[src/rtl/cond_issue_ctrl_pkg.sv]
// Shared definitions for the conditional-issue controller: condition codes and NZCV bit positions.
package cond_issue_ctrl_pkg;

  typedef enum logic [3:0] {
    COND_EQ = 4'h0,
    COND_NE = 4'h1,
    COND_CS = 4'h2,
    COND_CC = 4'h3,
    COND_MI = 4'h4,
    COND_PL = 4'h5,
    COND_VS = 4'h6,
    COND_VC = 4'h7,
    COND_HI = 4'h8,
    COND_LS = 4'h9,
    COND_GE = 4'hA,
    COND_LT = 4'hB,
    COND_GT = 4'hC,
    COND_LE = 4'hD,
    COND_AL = 4'hE,
    COND_NV = 4'hF
  } cond_e;

  localparam int unsigned FLAG_N = 3;
  localparam int unsigned FLAG_Z = 2;
  localparam int unsigned FLAG_C = 1;
  localparam int unsigned FLAG_V = 0;

endpackage

[src/rtl/cond_issue_ctrl_eval.sv]
// Purely combinational condition evaluator: (cond, nzcv) -> pass.
module cond_eval
  import cond_issue_ctrl_pkg::*;
(
  input  logic [3:0] cond_i,
  input  logic [3:0] nzcv_i,
  output logic       pass_o
);

  logic n, z, c, v;

  always_comb begin
    n      = nzcv_i[FLAG_N];
    z      = nzcv_i[FLAG_Z];
    c      = nzcv_i[FLAG_C];
    v      = nzcv_i[FLAG_V];
    pass_o = 1'b0;
    case (cond_e'(cond_i))
      COND_EQ: pass_o = z;
      COND_NE: pass_o = !z;
      COND_CS: pass_o = c;
      COND_CC: pass_o = !c;
      COND_MI: pass_o = n;
      COND_PL: pass_o = !n;
      COND_VS: pass_o = v;
      COND_VC: pass_o = !v;
      COND_HI: pass_o = c && !z;
      COND_LS: pass_o = !c || z;
      COND_GE: pass_o = (n == v);
      COND_LT: pass_o = (n != v);
      COND_GT: pass_o = !z && (n == v);
      COND_LE: pass_o = z || (n != v);
      COND_AL: pass_o = 1'b1;
      COND_NV: pass_o = 1'b0;
      default: pass_o = 1'b0;
    endcase
  end

endmodule

[src/rtl/cond_issue_ctrl.sv]
// Issue-stage conditional-execution controller: NZCV register, flag scoreboard, stall logic.
// Optional macro FLAG_BYPASS_EN evaluates against the EXE write-back flags in the write cycle.
module cond_issue_ctrl
  import cond_issue_ctrl_pkg::*;
#(
  parameter int unsigned MAX_INFLIGHT = 2,
  parameter int unsigned CNT_W        = 3
) (
  input  logic             clk,
  input  logic             rst_n,
  input  logic             id_valid,
  input  logic [3:0]       id_cond,
  input  logic             id_s,
  output logic             id_ready,
  output logic             cond_pass,
  input  logic             upd_valid,
  input  logic [3:0]       upd_nzcv,
  input  logic             flush,
  output logic [3:0]       nzcv,
  output logic [CNT_W-1:0] pending,
  output logic             sb_err
);

  logic [3:0]       nzcv_q, nzcv_d;
  logic [CNT_W-1:0] pend_q, pend_d;
  logic             err_q, err_d;

  logic [3:0]       eval_flags;
  logic [CNT_W-1:0] pend_eff;
  logic             needs_flags, stall, issue, inc, dec;

`ifdef FLAG_BYPASS_EN
  // Last outstanding setter is writing back now: its flags are final, so use them directly.
  logic bypass;
  always_comb begin
    bypass     = upd_valid && (pend_q == CNT_W'(1));
    eval_flags = bypass ? upd_nzcv : nzcv_q;
    pend_eff   = bypass ? '0 : pend_q;
  end
`else
  always_comb begin
    eval_flags = nzcv_q;
    pend_eff   = pend_q;
  end
`endif

  cond_eval u_cond_eval (
    .cond_i (id_cond),
    .nzcv_i (eval_flags),
    .pass_o (cond_pass)
  );

  always_comb begin
    needs_flags = (id_cond != COND_AL) && (id_cond != COND_NV);
    stall       = id_valid &&
                  ((needs_flags && (pend_eff != '0)) ||
                   (id_s && cond_pass && (pend_eff == CNT_W'(MAX_INFLIGHT))));
    issue       = id_valid && !stall;
    inc         = issue && id_s && cond_pass;
    dec         = upd_valid && (pend_q != '0);
  end

  always_comb begin
    nzcv_d = upd_valid ? upd_nzcv : nzcv_q;
    err_d  = err_q || (upd_valid && (pend_q == '0));
    if (flush) pend_d = '0;
    else       pend_d = pend_q + CNT_W'(inc) - CNT_W'(dec);
  end

  always_ff @(posedge clk or negedge rst_n) begin
    if (!rst_n) begin
      nzcv_q <= '0;
      pend_q <= '0;
      err_q  <= 1'b0;
    end else begin
      nzcv_q <= nzcv_d;
      pend_q <= pend_d;
      err_q  <= err_d;
    end
  end

  assign id_ready = !stall;
  assign nzcv     = nzcv_q;
  assign pending  = pend_q;
  assign sb_err   = err_q;

endmodule

[config.mk]
export PLATFORM = ihp-sg13g2
export DESIGN_NAME = cond_issue_ctrl
export DESIGN_NICKNAME = d
export VERILOG_FILES = /design/src/rtl/cond_issue_ctrl_pkg.sv /design/src/rtl/cond_issue_ctrl_eval.sv /design/src/rtl/cond_issue_ctrl.sv
export SDC_FILE = /design/constraint.sdc
export NUM_CORES = 1
export LEC_CHECK = 0
export BUFFER_PORTS_ARGS = -buffer_cell sg13g2_buf_2
export CORE_AREA = 30 30 93 96
export CTS_CLUSTER_SIZE = 8
export DETAILED_ROUTE_END_ITERATION = 7
export DIE_AREA = 0 0 123 126
export SYNTH_ARGS = -nofsm -noshare
export SYNTH_HDL_FRONTEND = slang
export SYNTH_SLANG_ARGS = --single-unit
[constraint.sdc]
create_clock -name clk -period 1.3 [get_ports clk]
set_input_delay 0.065 -clock clk [delete_from_list [all_inputs] [get_ports clk]]
set_output_delay 0.065 -clock clk [all_outputs]
set_load 0.005 [all_outputs]
; After elaboration in Yosys (flattened, before gate mapping)
; Index checks and enable logic that the tools add are counted.
[classes]
reduce_logical = 24
add_sub_neg = 2
mux = 2
eq_ne = 20
[op_table]
columns = op, n
row1 = "4-bit == test, second input constant", 8
row2 = "4-bit by 3-bit == test with 1-bit output, second input constant", 4
row3 = 1-bit case mux with 16 select lines, 1
row4 = 1-bit logical AND, 12
row5 = "4-bit by 2-bit == test with 1-bit output, second input constant", 2
row6 = "4-bit != test, second input constant", 2
row7 = 1-bit zero test, 5
row8 = "4-bit by 1-bit == test with 1-bit output, second input constant", 1
row9 = 4-bit zero test, 1
row10 = 1-bit logical OR, 4
row11 = 3-bit by 1-bit adder with 3-bit output, 1
row12 = "3-bit by 2-bit == test with 1-bit output, second input constant", 1
row13 = 3-bit zero test, 1
row14 = 3-bit 2-to-1 mux, 1
row15 = 3-bit nonzero test, 1
row16 = 3-bit by 1-bit subtractor with 3-bit output, 1
row17 = 1-bit == test, 1
row18 = 1-bit != test, 1
[totals]
input_bits = 14
register_bits = 8

; Depth between registers and ports, before layout
; Gate-level depths: netlist (run 1).
[logic_depth]
ltp_word = 14
mapped_depth = 8
depth_no_buf = 7

; Modules after synthesis
; From an unflattened synthesis (run 1), not the netlist that was laid out.
[unflattened]
hier_cells = 67
area_unflattened_um2 = 1039.6
[by_module_without_submodules]
columns = module, cells_each, instances, seq_area_each_um2, area_per_inst_um2
row1 = cond_issue_ctrl, 45, 1, 391.9, 802.0
row2 = cond_eval, 22, 1, 0.0, 237.6

; Worst setup path after synthesis (run 1)
; Ideal clock, no wire load.
[synth_timing]
path_kind = reg-to-reg
start = register nzcv_q[0], in the netlist nzcv[0]
end = register pend_q[2], in the netlist pending[2]
path_stages_with_launch = 8
setup_slack_ns = 0.111
synth_period_minus_slack_ns = 1.189
path_buffers = 0
t_arrival_ns = 1.049
path_cell_list = dfrbpq_1 > xor2_1 > mux2_2 > a22oi_1 > nand2b_1 > nand2_2 > a21o_1 > a221oi_1
[synth_via]
elab_chain_cells = 14
word_cells_on_any_way = 17
cone_classes = 2 x add/sub / 2 x eq/ne / 2 x mux / 11 x reduce/logical
[synth_rtl]
columns = element, line_no
row1 = start: declaration, cond_issue_ctrl.sv:24  ; logic [3:0] nzcv_q, nzcv_d;
row2 = start signal: assignment, cond_issue_ctrl.sv:76  ; nzcv_q <= nzcv_d;
row3 = 1-bit != test / 1-bit == test (equally long branches), n/a
row4 = 1-bit logical OR / 1-bit logical AND (equally long branches), "cond_issue_ctrl_eval.sv:32, cond_issue_ctrl_eval.sv:31"
row5 = 1-bit case mux with 16 select lines *, cond_issue_ctrl_eval.sv:18  ; case (cond_e'(cond_i))
row6 = 1-bit logical AND (2 in series), cond_issue_ctrl.sv:57  ; (id_s && cond_pass && (pend_eff == CNT_W'(MAX_INFLIGHT))));
row7 = 1-bit logical OR, cond_issue_ctrl.sv:56  ; ((needs_flags && (pend_eff != '0)) ||
row8 = 1-bit logical AND, cond_issue_ctrl.sv:55  ; stall = id_valid &&
row9 = 1-bit zero test, cond_issue_ctrl.sv:58  ; issue = id_valid && !stall;
row10 = 1-bit logical AND, cond_issue_ctrl.sv:58
row11 = 1-bit logical AND, cond_issue_ctrl.sv:59  ; inc = issue && id_s && cond_pass;
row12 = 1-bit logical AND *, cond_issue_ctrl.sv:59
row13 = 3-bit by 1-bit adder with 3-bit output *, cond_issue_ctrl.sv:67  ; else pend_d = pend_q + CNT_W'(inc) - CNT_W'(dec);
row14 = 3-bit by 1-bit subtractor with 3-bit output *, cond_issue_ctrl.sv:67
row15 = 3-bit 2-to-1 mux *, cond_issue_ctrl.sv:66  ; if (flush) pend_d = '0;
row16 = via pend_d[2], cond_issue_ctrl.sv:25  ; logic [CNT_W-1:0] pend_q, pend_d;
row17 = end signal: assignment, cond_issue_ctrl.sv:77  ; pend_q <= pend_d;
row18 = end: declaration, cond_issue_ctrl.sv:25
; Mark *: on every way through the listed nets, which the timed path passes. The rest lies on a longest branch.
; A chain may end at the register's enable or synchronous reset.

; Final worst setup path (run 1)
[layout_timing]
start = register nzcv_q[3], in the netlist nzcv[3]
end = register pend_q[0], in the netlist pending[0]
; The elaborated chain is that of the path after synthesis.

==> summary.md, run 1 <==
| Metric | Value |
|---|---|
| Status | finished clean |
| RSZ-0062 raised after global routing | true |
| Max_slew headroom | 92.3% |
| WHS Path Cells | 2 |
| Crit. End Element | flip-flop |
| Post-route DRC | 0 |
| Layout overhead on the synthesized area | 28.3% |
| Worst-Skew Late Latency | 160 ps |
| Iter 0 DRT Violations | 65 |
| Setup CP Type | reg -> reg |
| Starting Density | 31.5% |
| Pin count of the biggest net entering global routing | 9 |
| Unique masters post-synth | 28 |
| Number of max-cap violations | 0 |
| Slowest stage cell, crit path | dfrbpq_2 |
| Drt pass-1 iters | 4 |
| TritonCTS buffer count | 3 |
| Clk sinks | 8 |
| Max Fclk | 0.774 GHz |
| Worst path max stage delay | 200 ps |
| Most frequent cells in the layout | 27 x buf_2, 18 x buf_1, 9 x nand2b_1 |
| Detail-routed via count per cell | 5.90 |
| Vias in the first global route | 751 |
| Core Rows | 17 |
| First-pass GRT wire length | 4570 µm |
| Commonest non-fill, non-tap cell in the layout | buf_2 |
| Tap cell count | 0 |
| Syn. warnings | 1 |
| Primary FF master, synth | dfrbpq_1 |
| Buf+Inv Stages, Crit Path | 1 |
| Share of the synthesized area in the top cell type | 31.0% |
| WHS Endpoint | pending[0]$_DFF_PN0_ |
| Initial antenna violation count | 0 |
| Synthesized area per cell | 14.2 µm² |
| Cell family with most CP delay | simple AND/OR/NAND/NOR gates |
| Mux cell area share after synthesis | 13.4% |
| GRT overflow | 0 |
| CP Max Fanout | 6 |
| Lkg Pwr | 0.155 µW |
| CTS tree | done |
| CTS H-tree depth | 1 |
| Main combinational cell family by area after synthesis | simple AND/OR/NAND/NOR gates |
| Tot Pwr | 620 µW |
| Yosys reg bits | 8 |
| Via count | 773 |
| RD Place Congestion | 0.537 |
| Compound-cell area share of the yosys netlist | 10.9% |
| Gr usage total | 2.65% |
| CTS Root Buffer Type | buf_2 |
| Crit path DAT | 1330 ps |
| Post-synthesis simple-gate area fraction | 37.5% |
| CTS Hold Bufs | 0 |
| Cell Area, Synth | 1260 µm² |
| Io pins | 24 |
| Worst R2R Setup Slack | 8 ps |
| CP Data Required Time | 1340 ps |
| Yosys top cell by area | dfrbpq_1 |
| Hold crit path type | in -> reg |
| Final Skew | 3.91 ps |
| Layout cell share with drive strength beyond 1 | 27.5% |
| Minimum clock period | 1290 ps |
| DP Wirelength | 2430 µm |
| Clock buffer depth | 2 |
| Antenna Nets Post-Route | 0 |
| Power per cell area | 383 nW/µm² |
| R2r endpoint | pending[0]$_DFF_PN0_ |
| Final Slew Violations | 0 |
| Syn nets | 103 |
| Xor/xnor cell area share of the yosys netlist | 3.45% |
| Max-fanout violation count | 0 |
| DIE WIDTH | 123 µm |
| Worst-path clk slew | 50 ps |
| Cell-by-cell trace of the critical path | xor2_1 > or4_1 > nand4_1 > a22oi_1 > nand2_2 > buf_1 > xnor2_1 > nor2_1 |
| DR WL/cell | 22.7 µm |
| Post-Synthesis Cells | 89 |
| Levels on crit path | 8 |
| Max IR drop VDD | 0.00321 V |
| Final worst path period share | 99.4% |
| Ant. Diodes | 0 |
| Die Y-Extent | 126 µm |
| PortBufs | 23 |
| Die area | 15,500 µm² |
| Hold_sp | flush |
| Final TNS setup | 0 ps |
| Top post-synthesis cells by area | dfrbpq_1 31%, mux2_1 8.6%, nand2b_1 6.5% |
| # nets final | 147 |
| Startpoint types | flip-flop |
| Tightest Pin Transition | 192 ps |
| Reg-to-Reg Start | nzcv[3]$_DFFE_PN0P_ |
| Final Hold Viols | 0 |
| Total core area | 4010 µm² |
| Final setup vio count | 0 |
| Post-synthesis sequential area ratio | 31.0% |
| Total wire length | 2980 µm |
| Worst Reg-to-Reg Cells | 8 |
==> flip-flops by register name (all words and copies together) (netlist names) <==
| name | cells |
|---|---|
| nzcv | 4 |
| pending | 3 |
| sb_err | 1 |
==> through the flow <==
step	std cells	instance area (µm²)	hold slack (ps)	util, %	setup WS, ps
after global placement	117	1500	232	37.5	-25.6
final	131	1620	67.6	40.4	7.71
after CTS	129	1600	61.6	40.0	-0.0998
after floorplan	89	1260	121	-	111
after detailed placement	117	1500	234	37.5	-83.2
after global routing	131	1620	63.9	40.4	-65.1
==> worst max-delay path by stage <==
| stage | startpoint | end | slack [ps] |
|---|---|---|---|
| 6_report | nzcv[3]$_DFFE_PN0P_ | pending[0]$_DFF_PN0_ | 8 |
| 5_1_grt | nzcv[3]$_DFFE_PN0P_ | pending[0]$_DFF_PN0_ | -70 |
| 3_5_place_dp | nzcv[0]$_DFFE_PN0P_ | pending[2]$_DFF_PN0_ | -80 |
| 4_1_cts | nzcv[3]$_DFFE_PN0P_ | pending[2]$_DFF_PN0_ | -0.1 |
| 2_1_floorplan | nzcv[0]$_DFFE_PN0P_ | pending[2]$_DFF_PN0_ | 110 |
| 3_3_place_gp | nzcv[0]$_DFFE_PN0P_ | pending[2]$_DFF_PN0_ | -30 |
==> synth_stat cells, types with 2 or more instances <==
master	n
buf_2	2
a21oi_1	2
nand4_1	4
and3_1	2
nor2b_1	5
nor3_1	2
xnor2_1	2
nand3_1	2
inv_1	4
or4_1	2
or2_1	3
mux2_1	6
a21o_1	2
nor2_1	6
mux2_2	3
a22oi_1	4
nand2_1	7
o21ai_1	4
dfrbpq_1	8
nand3b_1	3
nand2b_1	9
==> power breakdown <==
part	total (µW)	switching [µW]	internal, µW
logic	166	74.3	91.8
clock network	103	57.4	45.8
registers	351	7.80	343
==> cell families (layout without fill, tap and decap cells) <==
logic type / Yosys count / count (layout)
muxes: 9 / 9
xor gates and xnor gates: 3 / 3
buffers and inverters: 7 / 49
AOI/OAI and AO/OA: 13 / 13
and+or+nand+nor: 49 / 49
DFF: 8 / 8
==> worst register-to-register path, delay by kind of cell, from the launching register on <==
kind	cells	stage delay, ps
buffers and inverters	1	100
AOI/OAI and AO/OA	1	150
DFF	1	200
xor gates and xnor gates	2	260
and+or+nand+nor	4	450
==> routing by layer <==
metal,GRT usage [%],up-vias,wire length (µm)
Metal5,0,-,0
Metal4,0,0,76
Metal3,4.66,20,1420
Metal2,6.10,348,1490
Metal1,-,405,-
==> layout make-up <==
type,instances,area (µm²)
fillers,270,2390
multi-input cells,74,827
inverters,4,21.8
repair buffers,42,348
clock buffers,3,27.2
flip-flops and latches,8,396
==> timing repair <==
action                     CTS  global route
setup buffers                9             3
setup endpoints to repair    3             4
pin swaps                    7             8
resized for setup            2             1
No activity file was read; power rests on OpenSTA's default activity.
==> run 2, diff against run 1 <==
RECOVER_POWER = 25   (was default)
==> run 2 against run 1 <==
Net effect: clock skew unchanged; setup slack about the same; sequential share of layout area about the same; final cell count unchanged; worst hold slack about the same; register-to-register slack about the same; routed wire length down 0.13%; die area unchanged; sequential power about the same; via count up 0.13%; global-route usage unchanged; critical endpoint unchanged.
==> summary.md, run 2 (synthesis results as in run 1) <==
| Metric | Value |
|---|---|
| Status | finished clean |
| Commonest non-fill, non-tap cell in the layout | buf_2 |
| Clk sinks | 8 |
| Flop pwr share | 56.6% |
| CTS Root Buffer Type | buf_2 |
| Total core area | 4010 µm² |
| PnR worst setup slack | 7.71 ps |
| Max_slew headroom | 91.0% |
| CTS Hold Bufs | 0 |
| Final worst path period share | 99.4% |
| Antenna Nets Post-Route | 0 |
| RD Place Congestion | 0.537 |
| Slowest stage cell, crit path | dfrbpq_2 |
| CP Max Fanout | 6 |
| Via count | 774 |
| CP Data Required Time | 1340 ps |
| Detail-routed via count per cell | 5.91 |
| Cell-by-cell trace of the critical path | xor2_1 > or4_1 > nand4_1 > a22oi_1 > nand2_2 > buf_1 > xnor2_1 > nor2_1 |
| Minimum clock period | 1290 ps |
| Final setup vio count | 0 |
| Vias in the first global route | 751 |
| Gr usage total | 2.65% |
| Max-fanout violation count | 0 |
| Combinational share of power | 26.7% |
| Placed Cells | 117 |
| DR WL/cell | 22.7 µm |
| Power per cell area | 383 nW/µm² |
| DP Wirelength | 2430 µm |
| Hold crit path type | in -> reg |
| Initial antenna violation count | 0 |
| Core Rows | 17 |
| Layout cell share with drive strength beyond 1 | 26.7% |
| Ant. Diodes | 0 |
| GRT overflow | 0 |
| Setup CP Type | reg -> reg |
| Worst-path clk slew | 50 ps |
| TritonCTS buffer count | 3 |
| Lkg Pwr | 0.155 µW |
| Final Slew Violations | 0 |
| Clock share of power | 16.7% |
| Most frequent cells in the layout | 26 x buf_2, 19 x buf_1, 9 x nand2b_1 |
| Fin cells | 131 |
| Number of max-cap violations | 0 |
| Startpoint types | flip-flop |
| Die area | 15,500 µm² |
| Crit path DAT | 1330 ps |
| Number of flip-flops in the largest register | 4 |
| PortBufs | 23 |
| Post-route DRC | 0 |
| Tap cell count | 0 |
| Die Y-Extent | 126 µm |
| Max IR drop VDD | 0.00321 V |
| Worst path max stage delay | 200 ps |
| Final Hold Viols | 0 |
| Final TNS setup | 0 ps |
| First-pass GRT wire length | 4570 µm |
| Drt pass-1 iters | 4 |
| Tightest Pin Transition | 225 ps |
| # nets final | 147 |
| Pin count of the biggest net entering global routing | 9 |
| Iter 0 DRT Violations | 65 |
| Crit. End Element | flip-flop |
| Sw power | 139 µW |
| Total wire length | 2980 µm |
| Switching share of power | 22.5% |
| Clock buffer depth | 2 |
| Layout overhead on the synthesized area | 28.2% |
| Place WS | -83.2 ps |
| Worst R2R Setup Slack | 8 ps |
| CTS H-tree depth | 1 |
| Max Fclk | 0.774 GHz |
| Worst-Skew Late Latency | 160 ps |
| Io pins | 24 |
| CTS tree | done |
| Final Skew | 3.91 ps |
| RSZ-0062 raised after global routing | true |
| DIE WIDTH | 123 µm |
| Starting Density | 31.5% |
| Internal | 480 µW |
| Worst Hold Slack | 67.6 ps |
[run 2: changes by cell type in the layout (fill, tap and decap cells not counted)]
cell	change
buf_1	+1
buf_2	-1
[run 2: worst max-delay path, delay by kind of cell, from the launching register on]
kind                   cells  cell delay (ps)
XOR/XNOR                   2              260
flip-flops                 1              200
AND/OR/NAND/NOR            4              450
buffers and inverters      1              100
AO/OA/AOI/OAI              1              150
[run 2: power groups by stage]
stage                     registers (µW)  clock network (µW)  logic (µW)
after floorplan                      357                   0        87.1
after global placement               355                   0         147
after detailed placement             356                   0         150
after CTS                            351                 104         164
after global routing                 352                 110         183
final                                351                 103         166
[run 2: per-stage QoR]
stage | instance area [µm²] | total power (µW) | util [%]
after floorplan | 1260 | 444 | -
after global placement | 1500 | 503 | 37.5
after detailed placement | 1500 | 506 | 37.5
after CTS | 1600 | 620 | 40.0
after global routing | 1620 | 645 | 40.4
final | 1620 | 620 | 40.4
[run 2: area by class of cell]
| class | count | area, µm² |
|---|---|---|
| multi-input cells | 74 | 827 |
| flip-flops and latches | 8 | 396 |
| repair buffers | 42 | 347 |
| clock buffers | 3 | 27.2 |
| inverters | 4 | 21.8 |
| fillers | 271 | 2390 |
[run 2: what timing repair did]
item	in CTS	in global routing
endpoints found under the hold margin	0	0
pin swaps	7	8
resized for setup	2	1
setup buffers	9	3
setup endpoints to repair	3	4
[run 2: final timing paths]
check,start,endpoint,depth (start not counted)
worst max-delay path,nzcv[3]$_DFFE_PN0P_,pending[0]$_DFF_PN0_,8
min in group asynchronous,rst_n,sb_err$_DFF_PN0_,1
worst min-delay path,flush,pending[0]$_DFF_PN0_,2
worst min register to register,sb_err$_DFF_PN0_,sb_err$_DFF_PN0_,1
max in group asynchronous,rst_n,nzcv[2]$_DFFE_PN0P_,1
worst max register to register,nzcv[3]$_DFFE_PN0P_,pending[0]$_DFF_PN0_,8
[run 2: routing by layer]
layer / vias up / routed length, µm / global-route usage, %
Metal1: 406 / - / -
Metal2: 348 / 1480 / 6.10
Metal3: 20 / 1420 / 4.66
Metal4: 0 / 76 / 0
Metal5: - / 0 / 0
==> run 3, diff against run 2 <==
MAX_ROUTING_LAYER = Metal4   (was default)
==> run 3 against run 2 <==
Net effect: sequential share of layout area barely moved; critical endpoint unchanged; register-to-register slack about the same; largest power group unchanged; setup slack improved by 9.5 ps; flip-flop and latch count unchanged.
==> summary.md, run 3 (synthesis results as in run 1) <==
| Metric | Value |
|---|---|
| Status | finished clean |
| Gr usage total | 3.71% |
| Max IR drop VDD | 0.00259 V |
| Crit path DAT | 1320 ps |
| Clock share of power | 16.3% |
| Internal | 481 µW |
| Final worst path period share | 98.7% |
| Cell-by-cell trace of the critical path | xor2_1 > or4_1 > nand4_1 > a22oi_1 > nand2_2 > buf_2 > xnor2_1 > nor2_1 |
| Final Slew Violations | 0 |
| Worst path max stage delay | 200 ps |
| CTS tree | done |
| Final setup vio count | 0 |
| Post-DP Area | 1500 µm² |
| FF/Latch Area | 396 µm² |
| Tightest Pin Transition | 223 ps |
| Cell family with most CP delay | simple AND/OR/NAND/NOR gates |
| First-pass GRT wire length | 4590 µm |
| Max Fclk | 0.780 GHz |
| Place WS | -83.2 ps |
| PortBufs | 23 |
| Drt pass-1 iters | 4 |
| Iter 0 DRT Violations | 63 |
| Commonest non-fill, non-tap cell in the layout | buf_2 |
| Total core area | 4010 µm² |
| Slowest stage cell, crit path | dfrbpq_2 |
| Ant. Diodes | 0 |
| Hold crit path type | in -> reg |
| Footprint of the multi-input gates | 827 µm² |
| Minimum clock period | 1280 ps |
| DR WL/cell | 22.9 µm |
| Clk sinks | 8 |
| Power per cell area | 382 nW/µm² |
| Clock buffer depth | 2 |
| Number of flip-flops in the largest register | 4 |
| Setup CP Type | reg -> reg |
| # nets final | 147 |
| Max-fanout violation count | 0 |
| Via count | 774 |
| Crit. End Element | flip-flop |
| RD Place Congestion | 0.670 |
| Startpoint types | flip-flop |
| CP Data Required Time | 1340 ps |
| Worst-path clk slew | 50 ps |
| Initial antenna violation count | 0 |
| Core Rows | 17 |
| Starting Density | 31.5% |
| Worst-Skew Late Latency | 150 ps |
| CTS H-tree depth | 1 |
| RSZ-0062 raised after global routing | true |
| Io pins | 24 |
| Switching share of power | 22.2% |
| CTS Root Buffer Type | buf_2 |
| Tot Pwr | 619 µW |
| Final TNS setup | 0 ps |
| Pin count of the biggest net entering global routing | 9 |
| GRT overflow | 0 |
| Number of max-cap violations | 0 |
| TritonCTS buffer count | 3 |
| Sw power | 137 µW |
| DP Wirelength | 2430 µm |
| Final Cell Area | 1620 µm² |
| Filler instances | 272 |
| Die Y-Extent | 126 µm |
| Total wire length | 3000 µm |
| Combinational share of power | 26.9% |
| Layout overhead on the synthesized area | 28.3% |
| Layout cell share with drive strength beyond 1 | 27.5% |
| Post-route DRC | 0 |
| Final Hold Viols | 0 |
| Detail-routed via count per cell | 5.91 |
| Die area | 15,500 µm² |
| Antenna Nets Post-Route | 0 |
| Lkg Pwr | 0.155 µW |
| Tap cell count | 0 |
| Flop pwr share | 56.8% |
| Vias in the first global route | 757 |
| CP Max Fanout | 6 |
| DIE WIDTH | 123 µm |
| Buf+Inv Stages, Crit Path | 1 |
| Final Skew | 1.60 ps |
| PnR worst setup slack | 17.2 ps |
| Max_slew headroom | 91.1% |
| Most frequent cells in the layout | 27 x buf_2, 18 x buf_1, 9 x nand2b_1 |
-- run 3: worst paths after layout --
kind                       depth (start not counted)                 from  slack (ps)              endpoint
min reg2reg                                        1     sb_err$_DFF_PN0_         290      sb_err$_DFF_PN0_
max reg2reg                                        8  nzcv[3]$_DFFE_PN0P_          20  pending[0]$_DFF_PN0_
min                                                2                flush          70  pending[0]$_DFF_PN0_
min in group asynchronous                          1                rst_n         260      sb_err$_DFF_PN0_
max                                                8  nzcv[3]$_DFFE_PN0P_          20  pending[0]$_DFF_PN0_
max in group asynchronous                          1                rst_n        1020   nzcv[2]$_DFFE_PN0P_
-- run 3: power groups by stage --
stage / Combinational, µW / Sequential [µW] / Clock (µW)
2_1_floorplan: 87.1 / 357 / 0
3_3_place_gp: 147 / 355 / 0
3_5_place_dp: 150 / 356 / 0
4_1_cts: 164 / 351 / 104
5_1_grt: 184 / 352 / 111
6_report: 167 / 351 / 101
-- run 3: metal layers --
layer | vias up | wire length (µm) | GRT usage, %
Metal4 | 0 | 54 | 0
Metal1 | 406 | - | -
Metal5 | - | 0 | -
Metal2 | 354 | 1530 | 6.18
Metal3 | 14 | 1420 | 4.64
-- run 3: worst register-to-register path, stage by stage (launching register included) --
cell	delay [ps]
dfrbpq_2	200
xor2_1	180
or4_1	150
nand4_1	130
a22oi_1	140
nand2_2	120
buf_2	110
xnor2_1	90
nor2_1	50
-- run 3: layout make-up --
cell class	count	area share (%)
inverter	4	1.34
multi-input combinational	74	51.1
sequential	8	24.4
clock buffer	3	1.68
timing repair buffer	42	21.5
-- run 3: stage by stage --
stage | hold WS [ps] | utilization, % | instances
finish | 71.2 | 40.4 | 131
global route | 61.6 | 40.4 | 131
CTS | 61.6 | 40.0 | 129
detailed placement | 234 | 37.5 | 117
global placement | 232 | 37.5 | 117
floorplan | 121 | - | 89
-- run 3: repair_timing --
| action | CTS | global route |
|---|---|---|
| setup buffers | 9 | 3 |
| resized for setup | 2 | 2 |
| hold buffers | 0 | 0 |
| setup endpoints to repair | 3 | 4 |
| pin swaps | 7 | 8 |
